<file path="src/rtl/noc_pkg.sv">
// Shared definitions for the leaf router node: header layout, port numbering
// and the destination decode helpers.
package noc_pkg;

  localparam int DEST_W     = 6;
  localparam int GROUP_LSB  = 2;
  localparam int GROUP_W    = 4;
  localparam int NODE_LSB   = 0;
  localparam int NODE_W     = 2;
  localparam int LOCAL_PORT = 0;
  localparam int SPINE_BASE = 1;
  localparam int MAX_FLIT_W = 256;

  // Flits are zero-extended to MAX_FLIT_W so one helper serves any DWIDTH.
  function automatic logic [DEST_W-1:0] dest_of(input logic [MAX_FLIT_W-1:0] flit,
                                                input int dwidth);
    return flit[dwidth-1 -: DEST_W];
  endfunction

  function automatic logic is_local(input logic [DEST_W-1:0]  dest,
                                    input logic [GROUP_W-1:0] group,
                                    input logic [NODE_W-1:0]  node);
    return (dest[GROUP_LSB +: GROUP_W] == group) && (dest[NODE_LSB +: NODE_W] == node);
  endfunction

  function automatic int wrap_inc(input int base, input int off, input int n);
    int s;
    s = base + off;
    return (s >= n) ? s - n : s;
  endfunction

endpackage

</file>
<file path="src/rtl/noc_sync_fifo.sv">
// Registered-storage synchronous FIFO with wrap-bit pointers; head is read
// combinationally from storage, so it appears the cycle after the write.
module noc_sync_fifo #(
  parameter int DWIDTH = 16,
  parameter int DEPTH  = 4
) (
  input  logic              i_clk,
  input  logic              i_rst_n,
  input  logic              i_push,
  input  logic [DWIDTH-1:0] i_wdata,
  input  logic              i_pop,
  output logic [DWIDTH-1:0] o_rdata,
  output logic              o_empty,
  output logic              o_full
);

  localparam int AW = $clog2(DEPTH);

  logic [AW:0]       r_wptr, r_rptr;
  logic [DWIDTH-1:0] r_mem [DEPTH];
  logic              w_do_push, w_do_pop;

  assign o_empty   = (r_wptr == r_rptr);
  assign o_full    = (r_wptr[AW] != r_rptr[AW]) && (r_wptr[AW-1:0] == r_rptr[AW-1:0]);
  assign w_do_push = i_push && !o_full;
  assign w_do_pop  = i_pop && !o_empty;
  assign o_rdata   = r_mem[r_rptr[AW-1:0]];

  always_ff @(posedge i_clk) begin
    if (!i_rst_n) begin
      r_wptr <= '0;
      r_rptr <= '0;
    end else begin
      if (w_do_push) r_wptr <= r_wptr + 1'b1;
      if (w_do_pop)  r_rptr <= r_rptr + 1'b1;
    end
  end

  always_ff @(posedge i_clk) begin
    if (w_do_push) r_mem[r_wptr[AW-1:0]] <= i_wdata;
  end

endmodule

</file>
<file path="src/rtl/noc_leaf_router_node.sv">
// Leaf router node: one local NI port plus NUM_SPINES spine links, input FIFOs,
// per-output round-robin arbiters and registered valid/ready output stages.
module noc_leaf_router_node
  import noc_pkg::*;
#(
  parameter int         DWIDTH     = 16,
  parameter int         NUM_SPINES = 4,
  parameter int         FIFO_DEPTH = 4,
  parameter logic [3:0] GROUP_ID   = 4'b0101,
  parameter logic [1:0] NODE_ID    = 2'd0
) (
  input  logic                         ACLK,
  input  logic                         ARESETn,
  input  logic [DWIDTH-1:0]            local_in_data,
  input  logic                         local_in_valid,
  output logic                         local_in_ready,
  output logic [DWIDTH-1:0]            local_out_data,
  output logic                         local_out_valid,
  input  logic                         local_out_ready,
  input  logic [NUM_SPINES*DWIDTH-1:0] spine_in_data,
  input  logic [NUM_SPINES-1:0]        spine_in_valid,
  output logic [NUM_SPINES-1:0]        spine_in_ready,
  output logic [NUM_SPINES*DWIDTH-1:0] spine_out_data,
  output logic [NUM_SPINES-1:0]        spine_out_valid,
  input  logic [NUM_SPINES-1:0]        spine_out_ready,
  output logic [NUM_SPINES:0]          in_fifo_full,
  output logic [15:0]                  drop_count,
  output logic                         busy
);

  localparam int NP = NUM_SPINES + 1;
  localparam int PW = $clog2(NP);

  logic [NP-1:0][DWIDTH-1:0] w_in_data, w_head, w_od;
  logic [NP-1:0]             w_in_valid, w_in_ready, w_push, w_pop;
  logic [NP-1:0]             w_empty, w_full, w_req, w_drop, w_oready, w_ov;
  logic [NP-1:0][PW-1:0]     w_tgt;
  logic [NP-1:0][NP-1:0]     w_gnt;  // [output][input]
  logic [15:0]               r_drop_cnt;
  logic [16:0]               w_drop_sum;

  assign w_in_data[LOCAL_PORT]  = local_in_data;
  assign w_in_valid[LOCAL_PORT] = local_in_valid;
  assign w_oready[LOCAL_PORT]   = local_out_ready;
  assign local_out_data         = w_od[LOCAL_PORT];
  assign local_out_valid        = w_ov[LOCAL_PORT];

  for (genvar s = 0; s < NUM_SPINES; s++) begin : g_spine_map
    assign w_in_data[SPINE_BASE+s]             = spine_in_data[s*DWIDTH +: DWIDTH];
    assign w_in_valid[SPINE_BASE+s]            = spine_in_valid[s];
    assign w_oready[SPINE_BASE+s]              = spine_out_ready[s];
    assign spine_out_data[s*DWIDTH +: DWIDTH]  = w_od[SPINE_BASE+s];
    assign spine_out_valid[s]                  = w_ov[SPINE_BASE+s];
  end

  // Ready is forced low during reset so nothing is accepted into a FIFO being cleared.
  assign w_in_ready     = {NP{ARESETn}} & ~w_full;
  assign w_push         = w_in_valid & w_in_ready;
  assign local_in_ready = w_in_ready[LOCAL_PORT];
  assign spine_in_ready = w_in_ready[NP-1:SPINE_BASE];
  assign in_fifo_full   = w_full;
  assign busy           = (|(~w_empty)) | (|w_ov);
  assign drop_count     = r_drop_cnt;

  for (genvar j = 0; j < NP; j++) begin : g_in
    logic [DEST_W-1:0] w_dest;
    logic              w_loc;

    noc_sync_fifo #(.DWIDTH(DWIDTH), .DEPTH(FIFO_DEPTH)) u_fifo (
      .i_clk   (ACLK),
      .i_rst_n (ARESETn),
      .i_push  (w_push[j]),
      .i_wdata (w_in_data[j]),
      .i_pop   (w_pop[j]),
      .o_rdata (w_head[j]),
      .o_empty (w_empty[j]),
      .o_full  (w_full[j])
    );

    assign w_dest = dest_of(MAX_FLIT_W'(w_head[j]), DWIDTH);
    assign w_loc  = is_local(w_dest, GROUP_ID, NODE_ID);

    if (j == LOCAL_PORT) begin : g_local
      assign w_tgt[j]  = w_loc ? PW'(LOCAL_PORT)
                               : PW'(SPINE_BASE + (int'(w_dest[GROUP_LSB +: GROUP_W]) % NUM_SPINES));
      assign w_req[j]  = !w_empty[j];
      assign w_drop[j] = 1'b0;
    end else begin : g_spine
      // Spine traffic only ever terminates here; anything else is discarded.
      assign w_tgt[j]  = PW'(LOCAL_PORT);
      assign w_req[j]  = !w_empty[j] && w_loc;
      assign w_drop[j] = !w_empty[j] && !w_loc;
    end
  end

  for (genvar o = 0; o < NP; o++) begin : g_out
    logic [NP-1:0]     w_reqv;
    logic              w_any, w_load;
    logic [PW-1:0]     w_sel, r_ptr;
    logic              r_ov;
    logic [DWIDTH-1:0] r_od;

    for (genvar j = 0; j < NP; j++) begin : g_req
      assign w_reqv[j]   = w_req[j] && (w_tgt[j] == PW'(o));
      assign w_gnt[o][j] = w_load && (w_sel == PW'(j));
    end

    // Scan downwards so the requester closest to r_ptr is the last one written.
    always_comb begin
      w_any = 1'b0;
      w_sel = '0;
      for (int k = NP - 1; k >= 0; k--) begin
        if (w_reqv[wrap_inc(int'(r_ptr), k, NP)]) begin
          w_any = 1'b1;
          w_sel = PW'(wrap_inc(int'(r_ptr), k, NP));
        end
      end
    end

    assign w_load = w_any && (!r_ov || w_oready[o]);

    always_ff @(posedge ACLK) begin
      if (!ARESETn) begin
        r_ptr <= '0;
        r_ov  <= 1'b0;
        r_od  <= '0;
      end else if (w_load) begin
        r_ptr <= PW'(wrap_inc(int'(w_sel), 1, NP));
        r_ov  <= 1'b1;
        r_od  <= w_head[w_sel];
      end else if (w_oready[o]) begin
        r_ov  <= 1'b0;
      end
    end

    assign w_ov[o] = r_ov;
    assign w_od[o] = r_od;
  end

  always_comb begin
    w_pop = w_drop;
    for (int o = 0; o < NP; o++) begin
      w_pop = w_pop | w_gnt[o];
    end
  end

  always_comb begin
    w_drop_sum = {1'b0, r_drop_cnt};
    for (int j = 0; j < NP; j++) begin
      w_drop_sum = w_drop_sum + 17'(w_drop[j]);
    end
  end

  always_ff @(posedge ACLK) begin
    if (!ARESETn)           r_drop_cnt <= '0;
    else if (w_drop_sum[16]) r_drop_cnt <= 16'hFFFF;
    else                     r_drop_cnt <= w_drop_sum[15:0];
  end

endmodule
</file>
<file path="config.mk">
export PLATFORM = ihp-sg13g2
export DESIGN_NAME = noc_leaf_router_node
export DESIGN_NICKNAME = d
export VERILOG_FILES = /design/src/rtl/noc_pkg.sv /design/src/rtl/noc_sync_fifo.sv /design/src/rtl/noc_leaf_router_node.sv
export SDC_FILE = /design/constraint.sdc
export NUM_CORES = 1
export LEC_CHECK = 0
export BUFFER_PORTS_ARGS = -buffer_cell sg13g2_buf_4
export CAP_MARGIN = 20
export CORE_MARGIN = 20
export CORE_UTILIZATION = 45
export CTS_CLUSTER_DIAMETER = 30
export CTS_CLUSTER_SIZE = 8
export DETAILED_ROUTE_END_ITERATION = 8
export PLACE_DENSITY = 0.7
export SLEW_MARGIN = 15
export SYNTH_ARGS = -nofsm -noshare
export SYNTH_HDL_FRONTEND = slang
export SYNTH_SLANG_ARGS = --single-unit
</file>
<file path="constraint.sdc">
create_clock -name ACLK -period 4.7 [get_ports ACLK]
set_input_delay 0.94 -clock ACLK [delete_from_list [all_inputs] [get_ports ACLK]]
set_output_delay 0.94 -clock ACLK [all_outputs]
set_load 0.05 [all_outputs]
</file>
### After elaboration in Yosys (flattened, before gate mapping)

Memory sizes are Yosys's and may differ from the RTL's. A register that Yosys moved wholly into a read port is not among the register bits.
Index checks and enable logic that the tools add are counted.

* input bits: 92
* RAM bits: 320
* word-level logic and storage cells: 517
* memories: 5
* output and inout bits: 112
* register bits: 146

* order comparisons: 60
* equal/unequal tests: 44
* reductions and logical operators: 105
* add/sub/neg operators: 70
* mux-type cells: 197
* bitwise operators: 10

Memory list
* g_in[0].u_fifo.r_mem: depth 4, bits a word 16, rd ports 1, clocked after Yosys merged registers in 1, wr ports 1, RTL line noc_sync_fifo.sv:20 `logic [DWIDTH-1:0] r_mem [DEPTH];`
* g_in[1].u_fifo.r_mem: depth 4, bits a word 16, rd ports 1, clocked after Yosys merged registers in 1, wr ports 1, RTL line noc_sync_fifo.sv:20
* g_in[2].u_fifo.r_mem: depth 4, bits a word 16, rd ports 1, clocked after Yosys merged registers in 1, wr ports 1, RTL line noc_sync_fifo.sv:20
* g_in[3].u_fifo.r_mem: depth 4, bits a word 16, rd ports 1, clocked after Yosys merged registers in 1, wr ports 1, RTL line noc_sync_fifo.sv:20
* g_in[4].u_fifo.r_mem: depth 4, bits a word 16, rd ports 1, clocked after Yosys merged registers in 1, wr ports 1, RTL line noc_sync_fifo.sv:20

Operators by type and width (count)
* 32-bit by 5-bit less-than comparator with 1-bit output, second input constant: 25
* 32-bit two-way mux: 25
* 16-bit binary-select mux with 3-bit select: 5
* 4-bit by 3-bit greater-or-equal comparator with 1-bit output, second input constant: 25
* 4-bit by 3-bit subtractor with 5-bit output, second input constant: 20
* 16-bit two-way mux: 6
* 1-bit two-way mux: 95
* 3-bit two-way mux: 31
* 1-bit binary-select mux with 3-bit select: 25
* 1-bit logical AND: 63
* 17-bit by 1-bit adder with 17-bit output: 3
* 3-bit by 1-bit adder with 4-bit output, second input constant: 10
* 3-bit by 2-bit adder with 4-bit output, second input constant: 10
* 3-bit by 2-bit equality test with 1-bit output, second input constant: 12
* 3-bit by 1-bit adder with 3-bit output, second input constant: 10
* 5-bit bitwise OR: 5
* 3-bit by 3-bit adder with 4-bit output, second input constant: 5
* 4-bit by 3-bit equality test with 1-bit output, second input constant: 5
* 3-bit by 4-bit less-than comparator with 1-bit output, second input constant: 5
* 2-bit two-way mux: 10
* 3-bit by 3-bit subtractor with 4-bit output, second input constant: 5
* 1-bit logical NOT: 19
* 3-bit by 1-bit equality test with 1-bit output, second input constant: 6
* 3-bit equality test, second input constant: 6
* other kinds (15): 55

### Depth between registers and ports, before layout

Gate-level depths: netlist of run 1.

* depth after elaboration: 23
* depth in mapped cells: 17

### Hierarchy

A second synthesis of run 1 with hierarchy kept.

* cell total of the unflattened synthesis: 1751
* area total of the unflattened synthesis: 40696.4 sq um

Modules (own cells, without submodules)
* noc_sync_fifo: area each 5826.0 sq um, instances 5, seq. area each 3527.2 sq um, cells each 197
* noc_leaf_router_node: area each 11566.2 sq um, instances 1, seq. area each 5094.8 sq um, cells each 766

### Worst setup path before layout of run 1

No wires, ideal clock.

* path kind: input -> register
* from: in ARESETn
* to: mem g_in[1].u_fifo.r_mem[1][10]
* setup slack: 2.019 ns
* stages: 10
* library setup time: 0.122 ns
* arrival: 2.559 ns
* data required time: 4.578 ns
* path buffers: 3
* cells stage by stage: buf_1 inv_1 nor2_1 nand2_1 inv_1 nand2_1 nor2_1 buf_1 buf_1 mux2_1

* cells in the longest elaborated chain, start to end: 5

Ends and longest elaborated chain
* from (decl): RTL line noc_leaf_router_node.sv:13 `input logic ARESETn,`
* 5-bit bitwise AND: RTL line noc_leaf_router_node.sv:57 `assign w_in_ready = {NP{ARESETn}} & ~w_full;`
* via spine_in_ready[0]: RTL line noc_leaf_router_node.sv:22 `output logic [NUM_SPINES-1:0] spine_in_ready,`
* 5-bit bitwise AND: RTL line noc_leaf_router_node.sv:58 `assign w_push = w_in_valid & w_in_ready;`
* 1-bit logical AND: RTL line noc_sync_fifo.sv:25 `assign w_do_push = i_push && !o_full;`
* 1-bit two-way mux: RTL line noc_sync_fifo.sv:40 `if (w_do_push) r_mem[r_wptr[AW-1:0]] <= i_wdata;`
* 1-bit two-way mux (implied by the code): RTL line noc_sync_fifo.sv:40
* to (decl): RTL line noc_sync_fifo.sv:20

The timed path passes the listed nets, and every way through them passes these cells.

==> impl_metrics.csv, run 1 <==
group,metric,value,unit
route,wl_metal4,1820,um
die,dieArea,116000,um^2
die,core_region_area,88600,um^2
critical_path,crit_type,"register to register",
critical_path,slowest_stage,"mux4_1",
global_routing,grt_usage,9.46,%
power_and_ir_drop,power.share.sequential,38.0,%
route,drc,0,
global_routing,grt_overflow,0,
run,cap_viol_max_count,0,
sta,period_share,71.8,%
critical_path,path_buf_inv,4,
global_routing,grt_pass1_vias,16630,
worst_hold_path,hp-class,"register to register",
critical_path,critPathTopFamily,"simple AND/OR/NAND/NOR gates",
power_and_ir_drop,finalPower,18.5,mW
route,first_iter_violations,681,
clocking,cts_resized,0,
route,drt-pass1-iter-count,4,
logic_synthesis,yosys.area.top_type,"dfrbpq_1",
placed_design,dp_slack,1410,ps
sta,hold_viol,0,
power_and_ir_drop,switchingPower,4.14,mW
sta,grt_setup_unrepaired,"no",
logic_synthesis,netlist_area,40800,um^2
critical_path,crit_fanout,8,
sta,hold_ws,271,ps
sta,setup_ws,1320,ps
cells_and_area,post-route-util,62.7,%
sta,slew_viol_final,0,
logic_synthesis,yosysSeqAreaShare,55.8,%
critical_path,start_kind,"register",
power_and_ir_drop,internal-power,14.3,mW
die,die_w,341,um
sta,setup_tns,0,ps
sta,worst_pin_slew,694,ps
clocking,clkSinkCount,464,
route,vias,15419,
clocking,cts_tree,"built",
worst_hold_path,worstHoldStart,"local_out_data[10]",
cells_and_area,antenna_cells,0,
logic_synthesis,avgSynthCellArea,22.1,um^2
route,wirelength,84300,um
cells_and_area,mostFrequentLayoutCells,"dfrbpq_1, tiehi, mux2_1, buf_4, buf_16",
cells_and_area,final_area,55500,um^2
logic_synthesis,synth_warnings,1,
clocking,cts_setup_buffers,0,
clocking,clk_latency,410,ps
power_and_ir_drop,ir_drop,7.21,mV
logic_synthesis,ys_types,39,
placed_design,io_buffers,203,
logic_synthesis,synth_top_area_share,55.8,%
die,io_pins,204,
sta,drv_fanout,1,
clocking,clockBufferDepth,4,
cells_and_area,layout.nets,2711,
global_routing,grt_start_max_net_pins,17,
sta,setup_viol,0,
die,tapcell.inserted,0,
critical_path,crit_arrival,3610,ps
power_and_ir_drop,clkPwrFrac,44.5,%
global_routing,antenna_found_initial,0,
power_and_ir_drop,swShare,22.4,%
logic_synthesis,synth_flop_cell,"dfrbpq_1",
placed_design,dp.cells,2433,
cells_and_area,synthToLayoutAreaGrowth,36.2,%
die,start_util,46.0,%
sta,relSlewSlack,72.3,%
worst_hold_path,hold_end,"local_out_data[10]",
cells_and_area,fill_cells,4022,
route,wl_per_cell,31.0,um
logic_synthesis,syn_inst,1842,
critical_path,slowest_delay,440,ps
run_status,status,"complete, but fails checks",
placed_design,placed_area,46000,um^2
route,wl_metal2,44400,um
logic_synthesis,synth_area_leaders,"dfrbpq_1, mux2_1, mux4_1, buf_1, a21oi_1",
critical_path,reg2reg_depth,14,
clocking,cts.htree.levels,5,
placed_design,hpwlAfterDp,64000,um
clocking,clk_pin_slew,20,ps
critical_path,cp_common_cell,"buf_1",
route,vias_per_cell,5.68,
logic_synthesis,ys_seq_elements,464,
route,ant_nets,0,
critical_path,cp.required,4930,ps
sta,fmax,296,MHz
critical_path,rrSetupSlack,1320,ps
die,rows,78,
cells_and_area,stdcell_count,2715,
route,metal3_wirelength,38000,um
power_and_ir_drop,powerDensity,333,nW/um^2
sta,min_period,3380,ps
clocking,cts.hold.buffers_added,0,
clocking,cts_root_buf,"buf_16",
cells_and_area,drive_above_1_share,17.8,%
sta,clock_skew,30.7,ps
critical_path,r2r-end,"local_out_data[1]",
placed_design,place.gp.congestion,0.548,
power_and_ir_drop,pwr-share-comb,17.5,%
die,die_y,341,um
clocking,cts-buffers-inserted,184,
critical_path,path_cells,"buf_1 -> mux4_1 -> nor3_2 -> nand4_1 -> o21ai_1 -> nor4_2 -> or3_1 -> a21oi_2 -> buf_1 -> buf_1 -> buf_1 -> nand3_1 -> and2_1 -> nor4_1",
critical_path,critPathCaptureType,"register",
run_status,violations,"max-fanout violations",
worst_hold_path,min_path_cells,2,
power_and_ir_drop,leakagePower,2590,nW
global_routing,grt_first_pass_wirelength,127000,um
==> final cells by class <==
cell class | instances | area [um^2] | share of cell area, %
Tie cell | 464 | 3370 | 6.06
Clock inverter | 74 | 468 | 0.843
Clock buffer | 208 | 9060 | 16.3
Multi-Input combinational cell | 1146 | 15900 | 28.6
Inverter | 40 | 220 | 0.395
Sequential cell | 464 | 22700 | 40.9
Timing Repair Buffer | 319 | 3790 | 6.82
==> power groups by stage <==
stage          logic, mW  clock network, mW  registers, mW
2_1_floorplan       2.34                  0           7.12
3_3_place_gp        3.16                  0           7.03
3_5_place_dp        3.20                  0           7.06
4_1_cts             3.24               8.27           7.03
5_1_grt             3.48               8.48           7.10
6_report            3.23               8.23           7.02
==> worst register-to-register path, stage by stage (launching register included) <==
cell      delay (ps)
dfrbpq_1         300
buf_1            380
mux4_1           440
nor3_2           160
nand4_1          400
o21ai_1          250
nor4_2            90
or3_1            200
a21oi_2          150
buf_1            160
buf_1            150
buf_1            180
nand3_1          110
and2_1           100
nor4_1           150
==> state kept, by name, indices dropped and copies added (netlist names), named ones only <==
| register | cells |
|---|---|
| local_out_valid | 1 |
| drop_count | 16 |
| g_in.u_fifo.r_wptr | 15 |
| local_out_data | 16 |
| g_out.r_ov | 4 |
| g_out.r_ptr | 3 |
| g_in.u_fifo.r_rptr | 15 |
| g_out.r_od | 64 |
| g_in.u_fifo.r_mem | 320 |
==> layer usage <==
metal,GRT usage (%),part of all wire (%)
Metal4,0.123,2.2
Metal5,0,0.052
Metal3,15.7,45
Metal2,22.7,53
==> how the worst max path moves through the flow <==
stage | to | cells after the start
2_1_floorplan | g_in[1].u_fifo.r_mem[1][10] | 10
3_3_place_gp | local_out_data[4] | 14
3_5_place_dp | local_out_data[1] | 14
4_1_cts | local_out_data[1] | 14
5_1_grt | local_out_data[6] | 14
6_report | local_out_data[1] | 14
==> cell usage after synthesis (2+ instances only) <==
master    count
nand2b_1     36
or3_1        12
buf_8        12
xnor2_1      29
and4_1        9
buf_4        28
nor3_1       27
a21o_1       13
a21oi_2      24
buf_16        2
and2_1       51
nand4_1      40
or2_1        22
a22oi_1       6
inv_1        39
nor2_1       73
buf_1       121
nor4_2        7
o21ai_1      40
mux2_1      358
nor4_1       19
nor2b_1      26
nand2_1     101
a221oi_1      4
xor2_1       14
dfrbpq_1    464
a21oi_1      84
or4_1         2
buf_2        28
and3_1       10
mux4_1       57
nor3_2        6
nand3_1      51
nand3b_1     22
==> cells by family (layout without fill, tap and decap cells) <==
group,Yosys count,in the layout,synth area share [%]
flops,464,464,55.8
other cells,1,464,0.0178
buf+inv,231,641,5.23
xor+xnor,43,43,1.53
simple gates,517,517,11.9
mux,415,415,21.3
compound gates,171,171,4.32
(Power assumes the default switching activity.)
==> run 2, diff against run 1 <==
ABC_AREA = 1   (was default)
clock period = 3.4 ns   (was 4.7 ns; I/O delays follow)
==> run 2 against run 1 <==
The run still ends with max-fanout violations unresolved. Via count is 22% higher. Cell count up 24%. Worst hold slack better by 15 ps. Register-to-register slack lost 1000 ps. Largest power group unchanged. Global-route usage grew 0.38 points.
==> impl_metrics.csv, run 2 <==
group,metric,value,unit
run_status,status,"complete, but fails checks",
run_status,violations,"max-fanout violations",
clocking,clockBufferDepth,4,
global_routing,grt_usage,9.84,%
power_and_ir_drop,pwr-share-comb,21.3,%
sta,setup_viol,0,
route,ant_nets,0,
die,die_w,336,um
logic_synthesis,yosysSeqAreaShare,57.7,%
placed_design,place.gp.congestion,0.514,
sta,relSlewSlack,82.4,%
logic_synthesis,synth_area_leaders,"dfrbpq_1, o21ai_1, nand2_1, a21oi_1, nor2_1",
placed_design,hpwlAfterDp,65400,um
die,core_region_area,85900,um^2
cells_and_area,final_area,54200,um^2
power_and_ir_drop,powerDensity,479,nW/um^2
global_routing,grt_overflow,0,
die,start_util,45.8,%
sta,setup_tns,0,ps
route,vias,18778,
die,io_pins,204,
route,wirelength,85700,um
power_and_ir_drop,ir_drop,13.3,mV
critical_path,cp.required,3650,ps
power_and_ir_drop,power.share.sequential,38.0,%
sta,drv_fanout,1,
power_and_ir_drop,leakagePower,2440,nW
logic_synthesis,syn_inst,2450,
cells_and_area,layout.nets,3387,
logic_synthesis,synth_top_area_share,57.7,%
die,tapcell.inserted,0,
global_routing,antenna_found_initial,0,
sta,fmax,323,MHz
power_and_ir_drop,clkPwrFrac,40.7,%
logic_synthesis,yosys.area.top_type,"dfrbpq_1",
cells_and_area,mostFrequentLayoutCells,"dfrbpq_1, tiehi, nand2_1, o21ai_1, a21oi_1",
power_and_ir_drop,switchingPower,7.00,mW
route,wl_per_cell,25.4,um
sta,hold_viol,0,
logic_synthesis,ys_types,33,
logic_synthesis,avgSynthCellArea,16.1,um^2
sta,grt_setup_unrepaired,"no",
logic_synthesis,netlist_area,39400,um^2
global_routing,grt_start_max_net_pins,17,
worst_hold_path,hp-class,"register to register",
critical_path,crit_fanout,8,
sta,clock_skew,9.36,ps
sta,slew_viol_final,0,
critical_path,start_kind,"register",
route,drc,0,
clocking,clk_latency,380,ps
critical_path,crit_type,"register to register",
global_routing,grt_pass1_vias,18842,
clocking,cts-buffers-inserted,175,
cells_and_area,antenna_cells,0,
placed_design,dp.cells,3117,
cells_and_area,stdcell_count,3370,
clocking,cts.hold.buffers_added,0,
die,rows,77,
clocking,clkSinkCount,464,
global_routing,grt_first_pass_wirelength,131000,um
logic_synthesis,synth_most_common_cell,"dfrbpq_1",
power_and_ir_drop,swShare,27.0,%
critical_path,critPathCaptureType,"register",
cells_and_area,drive_above_1_share,14.1,%
sta,period_share,91.0,%
placed_design,io_buffers,203,
clocking,cts_root_buf,"buf_16",
run,cap_viol_max_count,0,
route,first_iter_violations,999,
route,drt-pass1-iter-count,5,
clocking,cts_tree,"built",
logic_synthesis,synth_warnings,1,
clocking,cts.htree.levels,5,
logic_synthesis,ys_seq_elements,464,
die,dieArea,113000,um^2
logic_synthesis,ys_top_cells_by_count,"dfrbpq_1, nand2_1, o21ai_1",
logic_synthesis,synth_flop_cell,"dfrbpq_1",
critical_path,crit_arrival,3350,ps
sta,worst_pin_slew,441,ps
cells_and_area,synthToLayoutAreaGrowth,37.7,%
cells_and_area,largest_reg_flops,320,
sta,hold_ws,286,ps
sta,min_period,3100,ps
power_and_ir_drop,internal-power,19.0,mW
clocking,clk_pin_slew,20,ps
die,die_y,336,um
placed_design,placed_area,45400,um^2
power_and_ir_drop,finalPower,26.0,mW
route,vias_per_cell,5.57,
-- run 2: cell types whose count changed in the layout (fill, tap and decap cells not counted), sizes merged, moves of 52 or more --
cell,change
buf,+52
inv,+163
mux4,-57
nor2,+91
nand2,+347
mux2,-358
o21ai,+334
a21oi,+217
-- run 2: what timing repair did --
action,4_1_cts,5_1_grt
setup buffers,0,1
gates resized for setup,0,0
endpoints found under the setup margin,0,10
-- run 2: cell families after synthesis --
kind of cell / synth area share [%]
AND/OR/NAND/NOR: 16.3
AO/OA/AOI/OAI: 17.7
flip-flops: 57.7
buffers and inverters: 7.11
XOR/XNOR: 1.18
other: 0.0184
-- run 2: path summary, 6_finish.rpt --
path	cells past startpoint	slack, ps	to	start
setup / recovery	20	300	drop_count[8]	register
hold / removal	1	290	g_out[2].r_od[13]	g_out[2].r_od[13]
setup reg to reg	20	300	drop_count[8]	register
hold reg to reg	1	290	g_out[2].r_od[13]	g_out[2].r_od[13]
-- run 2: worst max-delay path: stages (launching register included) --
cell and delay (ps):
dfrbpq_1 250, buf_1 200, nand2_1 90, nand3_1 70
nand2_2 60, nor2_2 70, nand3_1 190, nand3_1 120
inv_1 70, a21oi_2 80, xnor2_1 140, nor2b_2 150
nor2b_2 70, nor3_2 110, nand4_1 260, nor3_2 190
nand4_1 240, nor3_2 150, nand3_1 170, buf_1 190
a21oi_2 80
-- run 2: power groups by stage --
stage	Combinational, mW	Sequential, mW	Clock, mW
global route	6.12	9.98	10.9
CTS	5.51	9.88	10.6
detailed placement	5.45	9.91	0
global placement	5.30	9.89	0
floorplan	3.41	10.1	0
finish	5.52	9.88	10.6
-- run 2: metrics by stage --
stage	setup WS (ps)	util, %
finish	304	63.1
global route	2.38	63.1
CTS	198	63.1
detailed placement	234	52.9
global placement	449	52.9
floorplan	1020	-
-- run 2: cell type report --
type                       instances  area [um^2]
inverter                         216         1200
clock buffer                     191         8360
sequential                       464        22700
clock inverter                    61          415
timing repair buffer             388         4310
fill                            4184        31700
multi-input combinational       1586        13800
tie                              464         3370
-- run 2: layer usage --
metal	wire length [um]	vias up	global-route usage, %
Metal5	77	-	0
Metal3	35100	450	14.8
Metal1	-	9763	-
Metal4	3620	10	0.608
Metal2	46800	8555	25.1
==> run 3, diff against run 2 <==
PLACE_DENSITY = 0.65   (was 0.7)
==> run 3 against run 2 <==
The flow still finishes with violations (max-fanout violations). Sequential share of layout area fell by 0.28 points. Global-route usage barely moved. Total power rose by 1.6%. Design area rose by 0.68%. Utilization rose by 0.43 points. First-iteration DRC count fell by 25%. Combinational power rose by 1%. Flip-flop and latch count did not move. Highest routed layer unchanged.
==> impl_metrics.csv, run 3 (synthesized netlist as in run 2, its figures left out) <==
group,metric,value,unit
route,ant_nets,0,
cells_and_area,post-route-util,63.5,%
cells_and_area,multi_input_area,13800,um^2
die,die_w,336,um
critical_path,crit_fanout,8,
clocking,clkSinkCount,464,
sta,min_period,3040,ps
clocking,cts_root_buf,"buf_16",
die,die_y,336,um
route,wl_metal4,2440,um
route,metal3_wirelength,35000,um
global_routing,grtUsagemetal2,25.2,%
sta,hold_viol,0,
run_status,violations,"max-fanout violations",
sta,clock_skew,19.8,ps
critical_path,critPathTopFamily,"simple AND/OR/NAND/NOR gates",
route,first_iter_violations,748,
cells_and_area,synthToLayoutAreaGrowth,38.6,%
critical_path,rrSetupSlack,360,ps
clocking,cts_tree,"built",
sta,relSlewSlack,82.5,%
cells_and_area,antenna_cells,0,
run,cap_viol_max_count,0,
route,wl_metal2,46800,um
sta,fmax,329,MHz
sta,slew_viol_final,0,
critical_path,path_cells,"buf_1 -> buf_1 -> o21ai_1 -> nand2_2 -> inv_1 -> nor3_1 -> nand3_1 -> nor2_2 -> nand2_1 -> o21ai_1 -> nand2b_1 -> nand2_1 -> o21ai_1 -> nand2b_1 -> nor3_1 -> and2_1 -> nor2b_1 -> inv_1 -> nor2_1 -> nand2_1 -> nand2_1 -> a21oi_1 -> nor3_1",
power_and_ir_drop,leakagePower,2420,nW
global_routing,grt_start_max_net_pins,17,
critical_path,cp.required,3610,ps
critical_path,slowest_delay,230,ps
placed_design,dp_slack,327,ps
route,drt-pass1-iter-count,4,
global_routing,grt_usage,9.81,%
worst_hold_path,hp-class,"register to register",
cells_and_area,drive_above_1_share,14.5,%
critical_path,critPathCaptureType,"register",
route,wirelength,84300,um
cells_and_area,layout.nets,3394,
cells_and_area,seq_area,22700,um^2
critical_path,crit_type,"register to register",
sta,setup_ws,363,ps
clocking,clockBufferDepth,4,
placed_design,hpwlAfterDp,64600,um
critical_path,path_buf_inv,4,
global_routing,grt_overflow,0,
sta,period_share,89.3,%
global_routing,metal3_usage,14.9,%
run_status,status,"complete, but fails checks",
critical_path,critical_path_depth,23,
critical_path,slowest_stage,"dfrbpq_1",
cells_and_area,largest_reg_flops,320,
clocking,cts.htree.levels,5,
route,wl_per_cell,24.9,um
critical_path,crit_arrival,3250,ps
sta,setup_viol,0,
critical_path,reg2reg_depth,23,
clocking,clk_latency,400,ps
die,io_pins,204,
global_routing,antenna_found_initial,0,
sta,drv_fanout,1,
cells_and_area,fill_cells,4213,
die,rows,77,
global_routing,grt_pass1_vias,18738,
global_routing,use_metal4,0.177,%
clocking,clk_pin_slew,20,ps
sta,setup_tns,0,ps
global_routing,grt_busiest_layer,"Metal2",
placed_design,place.gp.congestion,0.505,
route,vias,18516,
critical_path,cp_common_cell,"nand2_1",
die,start_util,45.8,%
power_and_ir_drop,powerDensity,484,nW/um^2
sta,grt_setup_unrepaired,"no",
die,core_region_area,85900,um^2
route,vias_per_cell,5.47,
clocking,cts-buffers-inserted,180,
die,tapcell.inserted,0,
placed_design,io_buffers,203,
cells_and_area,mostFrequentLayoutCells,"dfrbpq_1, tiehi, nand2_1, o21ai_1, a21oi_1",
power_and_ir_drop,ir_drop,6.83,mV
route,drc,0,
global_routing,grt_first_pass_wirelength,130000,um
sta,worst_pin_slew,440,ps
die,dieArea,113000,um^2
critical_path,start_kind,"register",
run 3: cell types whose count changed in the layout (fill, tap and decap cells not counted):
cell,change
inv_2,+5
inv_1,+3
buf_16,+6
nand2_2,+1
buf_2,+1
buf_4,+2
nand2_1,-1
run 3: how the worst min path moves through the flow:
stage | slack (ps) | from | depth (start not counted) | to
floorplan | 270 | g_in[2].u_fifo.r_mem[0][15] | 2 | g_in[2].u_fifo.r_mem[0][15]
CTS | 290 | g_in[0].u_fifo.r_mem[2][10] | 2 | g_in[0].u_fifo.r_mem[2][10]
global route | 300 | g_in[3].u_fifo.r_mem[0][4] | 2 | g_in[3].u_fifo.r_mem[0][4]
detailed placement | 280 | g_in[0].u_fifo.r_mem[2][10] | 2 | g_in[0].u_fifo.r_mem[2][10]
global placement | 280 | g_in[3].u_fifo.r_mem[2][13] | 2 | g_in[3].u_fifo.r_mem[2][13]
finish | 280 | g_in[4].u_fifo.r_mem[2][13] | 2 | g_in[4].u_fifo.r_mem[2][13]
run 3: what timing repair did:
action | CTS | global route
setup buffers | 0 | 0
resized for setup | 0 | 2
endpoints found under the setup margin | 0 | 5
hold buffers | 0 | 0
run 3: where the power goes:
group	internal [mW]	total (mW)	switching [mW]
Clock	8.21	10.9	2.73
Combinational	1.81	5.59	3.78
Sequential	9.26	9.87	0.605
run 3: worst register-to-register path, stage by stage, from the launching register on:
cell      delay (ps)
dfrbpq_1         230
buf_1            180
buf_1            210
o21ai_1          120
nand2_2           80
inv_1             60
nor3_1           110
nand3_1          140
nor2_2           160
nand2_1           70
o21ai_1           50
nand2b_1          80
nand2_1           40
o21ai_1           60
nand2b_1         100
nor3_1            60
and2_1            90
nor2b_1           90
inv_1            200
nor2_1           140
nand2_1          150
nand2_1          130
a21oi_1           80
nor3_1           200
run 3: area by class of cell:
class / count / area share, %
Sequential cell: 464 / 41.6
Multi-Input combinational cell: 1586 / 25.3
Timing Repair Buffer: 390 / 7.92
Clock buffer: 198 / 15.9
Clock inverter: 69 / 0.858
Tie cell: 464 / 6.17
Inverter: 216 / 2.20
run 3: routing by layer:
| metal | vias to the layer above | part of all wire [%] |
|---|---|---|
| Metal1 | 9789 | - |
| Metal2 | 8373 | 56 |
| Metal3 | 350 | 42 |
| Metal4 | 4 | 2.9 |
| Metal5 | - | 0.040 |
run 3: metrics by stage:
stage / std cells / power (mW) / instance area, um^2 / hold WS (ps)
after global routing: 3387 / 27.5 / 54600 / 296
after detailed placement: 3120 / 15.4 / 45500 / 281
after global placement: 3120 / 15.3 / 45500 / 277
after floorplan: 2913 / 13.6 / 42700 / 266
final: 3387 / 26.4 / 54600 / 284
after CTS: 3387 / 26.5 / 54600 / 288
